## src/rtl/fetch_unit.sv

```systemverilog
// Dual-issue instruction fetch: one outstanding imem read, 1-entry skid,
// redirect/stop handling with stale-response drop.
module fetch_unit #(
  parameter logic [31:0] RESET_PC = 32'h0000_0000
) (
  input  logic        clk,
  input  logic        reset,
  input  logic [31:0] branch_pc,
  input  logic        branch_jump_signal,
  input  logic        take_or_not,
  input  logic        stop,
  input  logic        stall,
  output logic        imem_req,
  output logic [31:0] imem_addr,
  input  logic        imem_valid,
  input  logic [63:0] imem_data,
  output logic [31:0] pc_out,
  output logic [31:0] instr0,
  output logic [31:0] instr1,
  output logic        fetch_valid,
  output logic        flush,
  output logic        halted
);

  typedef enum logic [1:0] {
    S_REQ,
    S_WAIT,
    S_HALT
  } state_t;

  state_t      state;
  state_t      state_nxt;
  logic [31:0] pc;
  logic [31:0] pc_nxt;
  logic        drop;
  logic        drop_nxt;
  logic        skid_valid;
  logic [95:0] skid;
  logic [95:0] pair_in;
  logic        redirect;
  logic        active;
  logic        cap;
  logic        free;

  assign redirect = branch_jump_signal & take_or_not;
  assign active   = (state != S_HALT);
  assign pair_in  = {pc, imem_data};
  assign free     = !fetch_valid | !stall;
  assign halted   = (state == S_HALT);

  // A response is only kept if nothing kills the fetch stream this cycle
  assign cap = (state == S_WAIT) & imem_valid & !drop
             & !redirect & !stop;

  assign imem_req = (state == S_REQ) & !skid_valid & !drop
                  & !redirect & !stop & !reset;

  assign imem_addr = imem_req ? {pc[31:2], 2'b00} : 32'h0;

  always_comb begin
    state_nxt = state;
    pc_nxt    = pc;
    drop_nxt  = drop;
    if (drop & imem_valid) drop_nxt = 1'b0;
    unique case (state)
      S_REQ: begin
        if (imem_req) state_nxt = S_WAIT;
      end
      S_WAIT: begin
        if (imem_valid) begin
          state_nxt = S_REQ;
          pc_nxt    = pc + 32'd8;
        end
      end
      S_HALT: begin
        state_nxt = S_HALT;
      end
      default: state_nxt = S_REQ;
    endcase
    if (active & (stop | redirect)) begin
      // A read still in flight must be swallowed when it returns
      drop_nxt = ((state == S_WAIT) | drop) & !imem_valid;
      if (stop) begin
        state_nxt = S_HALT;
        pc_nxt    = pc;
      end else begin
        state_nxt = S_REQ;
        pc_nxt    = branch_pc & 32'hFFFF_FFFC;
      end
    end
  end

  always_ff @(posedge clk) begin
    if (reset) begin
      state       <= S_REQ;
      pc          <= RESET_PC;
      drop        <= (state == S_WAIT) & !imem_valid;
      fetch_valid <= 1'b0;
      skid_valid  <= 1'b0;
      skid        <= '0;
      flush       <= 1'b0;
      pc_out      <= '0;
      instr0      <= '0;
      instr1      <= '0;
    end else begin
      state <= state_nxt;
      pc    <= pc_nxt;
      drop  <= drop_nxt;
      flush <= active & (stop | redirect);
      if (!active) begin
        fetch_valid <= fetch_valid;
      end else if (stop | redirect) begin
        fetch_valid <= 1'b0;
        skid_valid  <= 1'b0;
      end else if (free) begin
        if (skid_valid) begin
          {pc_out, instr0, instr1} <= skid;
          fetch_valid <= 1'b1;
          skid_valid  <= cap;
          if (cap) skid <= pair_in;
        end else if (cap) begin
          {pc_out, instr0, instr1} <= pair_in;
          fetch_valid <= 1'b1;
        end else begin
          fetch_valid <= 1'b0;
        end
      end else if (cap) begin
        skid       <= pair_in;
        skid_valid <= 1'b1;
      end
    end
  end

endmodule

```

## config.mk

```make
export PLATFORM = asap7
export DESIGN_NAME = fetch_unit
export DESIGN_NICKNAME = d
export VERILOG_FILES = /design/src/rtl/fetch_unit.sv
export SDC_FILE = /design/constraint.sdc
export NUM_CORES = 1
export LEC_CHECK = 0
export BUFFER_PORTS_ARGS = -buffer_cell BUFx3_ASAP7_75t_R
export CORE_AREA = 1 1 18 18.2
export CORNER = BC
export DETAILED_ROUTE_END_ITERATION = 7
export DIE_AREA = 0 0 19 19.2
export HOLD_SLACK_MARGIN = 8.0
export PLACE_DENSITY = 0.81
export SKIP_LAST_GASP = 1
export SLEW_MARGIN = 20
export SYNTH_ARGS = -nofsm -noshare
export SYNTH_HDL_FRONTEND = slang
export SYNTH_SLANG_ARGS = --single-unit
```

## constraint.sdc

```tcl
# times in ps, capacitances in fF
create_clock -name clk -period 261 [get_ports clk]
set_input_delay 13.05 -clock clk [delete_from_list [all_inputs] [get_ports clk]]
set_output_delay 13.05 -clock clk [all_outputs]
set_load 1 [all_outputs]
```

# Word-level counts from Yosys, hierarchy flattened
# Cells that the tools add are included.
# word_totals
reg_bits	230
word_cells	87
# classes
n_addsub	1
eq_ne	7
muxes	30
bitwise	18
n_reduce_logical	21
# ops
operator	count
32-bit 2-to-1 mux	11
96-bit 2-to-1 mux	3
32-bit by 4-bit adder with 32-bit output, second input constant	1
1-bit bitwise AND	14
1-bit 2-to-1 mux	11
1-bit zero test	8
2-bit 2-to-1 mux	4
2-bit nonzero test	4
2-bit inequality test, second input constant	3
3-bit by 2-bit inequality test with 1-bit output, second input constant	2
2-bit one-hot mux with 3 select lines	1
2-bit AND reduction	3
3-bit AND reduction	2
3-bit nonzero test	2
4-bit AND reduction	1
1-bit bitwise OR	3
2-bit by 1-bit == test with 1-bit output, second input constant	1
2-bit == test, second input constant	1
2-bit zero test	1
1-bit inverter	1

# Longest topological paths before layout
# Gate-level depths: netlist (run 1).
# logic_depth
ltp_word	9
depth_mapped	9

# Worst setup path after synthesis (run 1)
# Ideal clock, no wire load.
# synth_path
kind	reg2reg
startpoint	register pc[5]
endpoint	register pc[19]
setup_time_ps	15.3
arrival_time_ps	206.4
required_ps	245.7
setup_slack_ps	39.3
stages_incl_launch_ff	9
path_buffers	3
cell_sequence	DFFHQNx1 OR5x1 BUFx6f OR3x1 BUFx6f BUFx12f OR4x1 OAI21x1 AO32x2
# synth_between
elab_chain_cells	4
# synth_rtl
element	line	source
start, declared	33	logic [31:0] pc;
start signal, assigned	107	pc <= pc_nxt;
32-bit by 4-bit adder with 32-bit output	72	pc_nxt = pc + 32'd8;
32-bit 2-to-1 mux	70	if (imem_valid) begin
32-bit 2-to-1 mux	65	unique case (state)
32-bit 2-to-1 mux	80	if (active & (stop | redirect)) begin
# No other way between the ends. The select of a mux whose other input is x is not followed.
# A chain may end at the register's enable or synchronous reset.

# Final worst setup path (run 1)
# layout_path
startpoint	register skid_valid
endpoint	register skid[13]
# layout_between
elab_chain_cells	2
# layout_rtl
element	line	source
start, declared	37	logic skid_valid;
start signal, assigned	119	skid_valid <= cap;
2-bit inequality test (no line)	-	
3-bit AND reduction (no line)	-	
end signal, assigned	120	if (cap) skid <= pair_in;
end signal, assigned	128	skid <= pair_in;
end, declared	38	logic [95:0] skid;
# No other way between the ends.

==> impl_metrics.toml, run 1 <==
[cells_and_area]
fin_cells = 1993
n_antenna_cell = 0
drive_above_1_share_pct = 56.7
area.sequential_um2 = 65.4
areaGrowthSynthToFinish_pct = 37.0
final_cell_area_um2 = 222
nFillCells = 1120
multi_input_area_um2 = 81.3
fin_nets = 1953

[synthesis]
ys_types = 34
synth_area_leaders = "DFFHQNx1 40%, OA211x2 14%, AOI211x1 11%"
netlist_instances = 1210
ys_seq_elements = 224
syn_area_um2 = 162
synth_top_area_share_pct = 40.3
ys.flop_type = "DFFHQNx1"
post-synth-top-count-cell = "DFFHQNx1"
yosysTopAreaCell = "DFFHQNx1"
yosysSeqAreaShare_pct = 40.3
synth_commonest_cells = "224 x DFFHQNx1, 197 x OA211x2, 177 x NAND2x1, 137 x INVx1, 107 x BUFx2"
syn_avg_cell_area_um2 = 0.134
ys_warn_count = 1
synthArstFlopShare_pct = 0

[routing]
via_per_inst = 7.31
drt_wl_total_mm = 4.48
first_pass_iters = 6
num_vias = 14600
ant_nets = 0
drc = 0
first_iter_violations = 360
wl_per_cell_um = 2.25

[pwr]
vdd_drop_max_mv = 5.29
p_total_w = 0.00273
power.density_nw_per_um2 = 12300
leakage_nw = 147

[sta]
fin_skew_ps = 4.95
final_max_slew_viol_count = 0
worst_pin_slew_ps = 134
tns_ps = 0
hold_viol_final = 0
final-setup-viol-count = 0
rsz0062_at_grt = "no"
maxSlewHeadroom_pct = 58.3
timing.final.crit_share_pct = 98.7
fin_ws_ps = 3.34
fmax_mhz = 3880
fin_crit_ps = 258

[die]
die_w_um = 19
rows = 63
die_h_um = 19.2
core_area_um2 = 288
dieArea_um2 = 365
io_pins = 235
start_util_pct = 56.2

[global_routing]
grt_pass1_vias = 13000
track_usage_pct = 13.0
grt_overflow_total = 0
grt_max_degree = 132
grt_pass1_wl_mm = 6.35

[min_path]
hold_depth = 7
hold_class = "primary input to flop"

[clock_tree]
cts_inserted_buffers = 26
path_clk_slew_ps = 12
cts_tree = "done"
clock-sinks = 224
htree_num_levels = 1
clock_latency_ps = 72
cts_buffer_depth = 3
cts_root_buffer = "BUFx4"

[worst_setup_path]
required_ps = 324
cp_max_fo = 66
path_cells = "INVx1 > AOI21x1 > OR5x2 > BUFx24 > NAND2x2 > OA211x2 > BUFx2"
cp_data_arrival_time_ps = 321
rr_worst_depth = 7
endpoint_kind = "flop"
cp_slowest_cell = "DFFHQNx3"
slowest_delay_ps = 52
critPathKind = "flop to flop"
timing.critical_path.from_type = "flop"

[outcome]
run_status = "finished clean"

[job]
drv_cap = 0

[placed_design]
gp_congestion = 0.557
post-place-ws_ps = 25.7
dp_hpwl_mm = 2.35
dp.cells = 1482
place_area_um2 = 181
io_buffers = 228
routing by layer:
metal / GRT usage, % / routed length [um]
M6: 0 / 0
M3: 28.2 / 2380
M7: 0 / 3
M4: 3.24 / 493
M2: 28.3 / 1440
M5: 3.01 / 164
metrics by stage:
stage	utilization, %	hold WS [ps]
detailed placement	62.6	32.9
global route	76.9	6.82
finish	76.9	9.94
floorplan	-	18.6
global placement	62.6	33.1
CTS	72.6	-32.5
cell usage in the layout, fill, tap and decap left out, drive strengths merged, types with 19 or more instances in the layout:
master,instances
AOI211,98
AO21,29
INV,138
OR2,38
NOR2,42
OR4,19
OA211,197
BUF,777
NAND2,177
DFFHQN,224
OA21,22
OR3,30
kinds of logic after synthesis:
| family | synth area share, % |
|---|---|
| flip-flops | 40.3 |
| other | 0.0270 |
| AO/OA/AOI/OAI | 31.2 |
| AND/OR/NAND/NOR | 18.7 |
| buffers and inverters | 9.72 |
path summary, 6_finish.rpt:
check           startpoint    endpoint  slack, ps
min          imem_data[21]  instr1[21]         10
max             skid_valid    skid[13]          3
min reg2reg     pc_out[25]  pc_out[25]         40
max reg2reg     skid_valid    skid[13]          3
power breakdown:
group / internal [W] / switching, W
combinational: 0.000193 / 0.000154
sequential: 0.00131 / 0.0000143
clock: 0.000586 / 0.000467
cell type report:
class / instances / share of cell area, %
timing repair buffer: 733 / 26.6
tap: 126 / 1.66
multi-input combinational: 724 / 36.7
sequential: 224 / 29.5
clock inverter: 1 / 0.0329
clock buffer: 44 / 2.81
inverter: 137 / 2.72
tie: 4 / 0.0789
state kept, by name, indices dropped and copies added (netlist names):
signal       cells
pc              30
skid_valid       1
instr0          32
fetch_valid      1
state            2
flush            1
drop             1
pc_out          30
instr1          32
skid            94
timing repair:
action / 4_1_cts / 5_1_grt
endpoints found under the hold margin: 187 / 125
pin swaps: 0 / 5
gates resized for setup: 4 / 8
hold buffers: 308 / 154
setup buffers: 0 / 2
cloned: 0 / 1
endpoints found under the setup margin: 21 / 62
critical path: cells and delay by family (launching register included):
| family | cells | cell delay [ps] |
|---|---|---|
| flip-flops | 1 | 52 |
| buffers and inverters | 3 | 54 |
| AO/OA/AOI/OAI | 2 | 30 |
| AND/OR/NAND/NOR | 2 | 75 |
No activity file was read; power rests on OpenSTA's default activity.
==> run 2: changes to the inputs <==
Settings changed: CELL_PAD_IN_SITES_DETAIL_PLACEMENT set to 0, CELL_PAD_IN_SITES_GLOBAL_PLACEMENT set to 2, CORE_AREA 1 1 18 18.2 to 1 1 22.1 22.3, DIE_AREA 0 0 19 19.2 to 0 0 23.1 23.3, PLACE_DENSITY 0.81 to 0.8.
==> impl_metrics.toml, run 2 (synthesized netlist as in run 1, its figures left out) <==
[cells_and_area]
n_antenna_cell = 0
largest_reg_flops = 94
areaGrowthSynthToFinish_pct = 38.3
fin_cells = 2039
drive_above_1_share_pct = 56.8
area.sequential_um2 = 65.4
fin_nets = 1967
largest_register = "skid"
nFillCells = 2298
final_common_cell = "BUFx2"
final_cell_area_um2 = 224
most-common-layout-cells = "484 x BUFx2, 259 x BUFx3, 221 x DFFHQNx1"
multi_input_area_um2 = 81.1
largestRegisters = "skid (94), instr0 (32), instr1 (32)"

[die]
rows = 78
dieArea_um2 = 538
core_area_um2 = 444
start_util_pct = 36.5
io_pins = 235
die_w_um = 23.1
die_h_um = 23.3

[outcome]
run_status = "finished, violations left"
violations = "setup timing"

[global_routing]
m3_usage_pct = 19.0
busiest_layer = "M2"
grt_pass1_wl_mm = 6.62
track_usage_pct = 9.30
grt_pass1_vias = 12700
use_m2_pct = 21.7
grt_max_degree = 95
grt_overflow_total = 0
use_m4_pct = 2.60

[clock_tree]
clock_latency_ps = 75
cts_root_buffer = "BUFx4"
path_clk_slew_ps = 12
cts_tree = "done"
cts_inserted_buffers = 28
cts_buffer_depth = 3
clock-sinks = 224
htree_num_levels = 1

[routing]
via_per_inst = 6.88
ant_nets = 0
wl_m2_mm = 1.75
drt_wl_total_mm = 4.42
drc = 0
first_pass_iters = 4
wl_m4_um = 377
dr_wl_m3_mm = 2.15
num_vias = 14000
first_iter_violations = 289
wl_per_cell_um = 2.17

[sta]
final-setup-viol-count = 7
timing.final.crit_share_pct = 102
hold_ws_ps = 12.9
fin_crit_ps = 266
maxSlewHeadroom_pct = 35.8
rsz0062_at_grt = "yes"
fin_ws_ps = -4.93
fmax_mhz = 3760
final_max_slew_viol_count = 0
fin_skew_ps = 4.89
hold_viol_final = 0
worst_pin_slew_ps = 206

[placed_design]
dp.cells = 1511
place_area_um2 = 182
gp_congestion = 0.530
post-place-ws_ps = 25.7
dp_hpwl_mm = 2.63
io_buffers = 228

[worst_setup_path]
cp_data_arrival_time_ps = 334
cp_slowest_cell = "DFFHQNx3"
required_ps = 329
cp_max_fo = 69
critPathKind = "flop to flop"
slowest_delay_ps = 53
rr_worst_depth = 6
timing.critical_path.from_type = "flop"
path_cells = "INVx1 > AOI21x1 > OR5x2 > BUFx24 > OA211x2 > BUFx2"
endpoint_kind = "flop"

[pwr]
leakage_nw = 148
vdd_drop_max_mv = 5.86
power.density_nw_per_um2 = 12600

[min_path]
hold_depth = 7
hold_class = "primary input to flop"

[job]
drv_cap = 0
-- run 2: worst paths after layout --
kind / from / to / slack (ps)
max reg2reg: skid_valid / skid[12] / -5
max: skid_valid / skid[12] / -5
min reg2reg: pc_out[30] / pc_out[30] / 40
min: branch_pc[12] / pc[12] / 13
-- run 2: report_power, final --
group	switching (W)	internal, W
clock	0.000490	0.000662
combinational	0.000153	0.000195
sequential	0.0000136	0.00131
-- run 2: layout make-up --
cell class	count	area share, %
Multi-Input combinational cell	724	36.2
Sequential cell	224	29.2
Timing Repair Buffer	745	26.6
Clock buffer	47	3.08
Inverter	137	2.69
Tap cell	156	2.03
Clock inverter	2	0.0846
Tie cell	4	0.0781
-- run 2: what timing repair did --
item | 4_1_cts | 5_1_grt
hold endpoints to repair | 193 | 125
resized for setup | 5 | 3
endpoints found under the setup margin | 31 | 29
hold buffers | 314 | 158
setup buffers | 1 | 6
-- run 2: per-stage QoR --
step                utilization, %  power (W)  TNS [ps]
global route                  50.5    0.00290    -0.779
floorplan                        -    0.00150         0
global placement              41.0    0.00158         0
CTS                           47.8    0.00279         0
detailed placement            41.0    0.00158         0
finish                        50.5    0.00283     -24.2
-- run 2: worst max-delay path: cells and delay by family, from the launching register on --
family                 cells  cell delay (ps)
buffers and inverters      3               54
flip-flops                 1               53
AO/OA/AOI/OAI              2               58
AND/OR/NAND/NOR            1               47
-- run 2: per-layer routing --
metal  up-vias  share of wire [%]
M1        5518                  -
M2        7624                 40
M3         739                 49
M4         156                8.5
M5           0                3.3
M6           0                  0
M7           -                  0
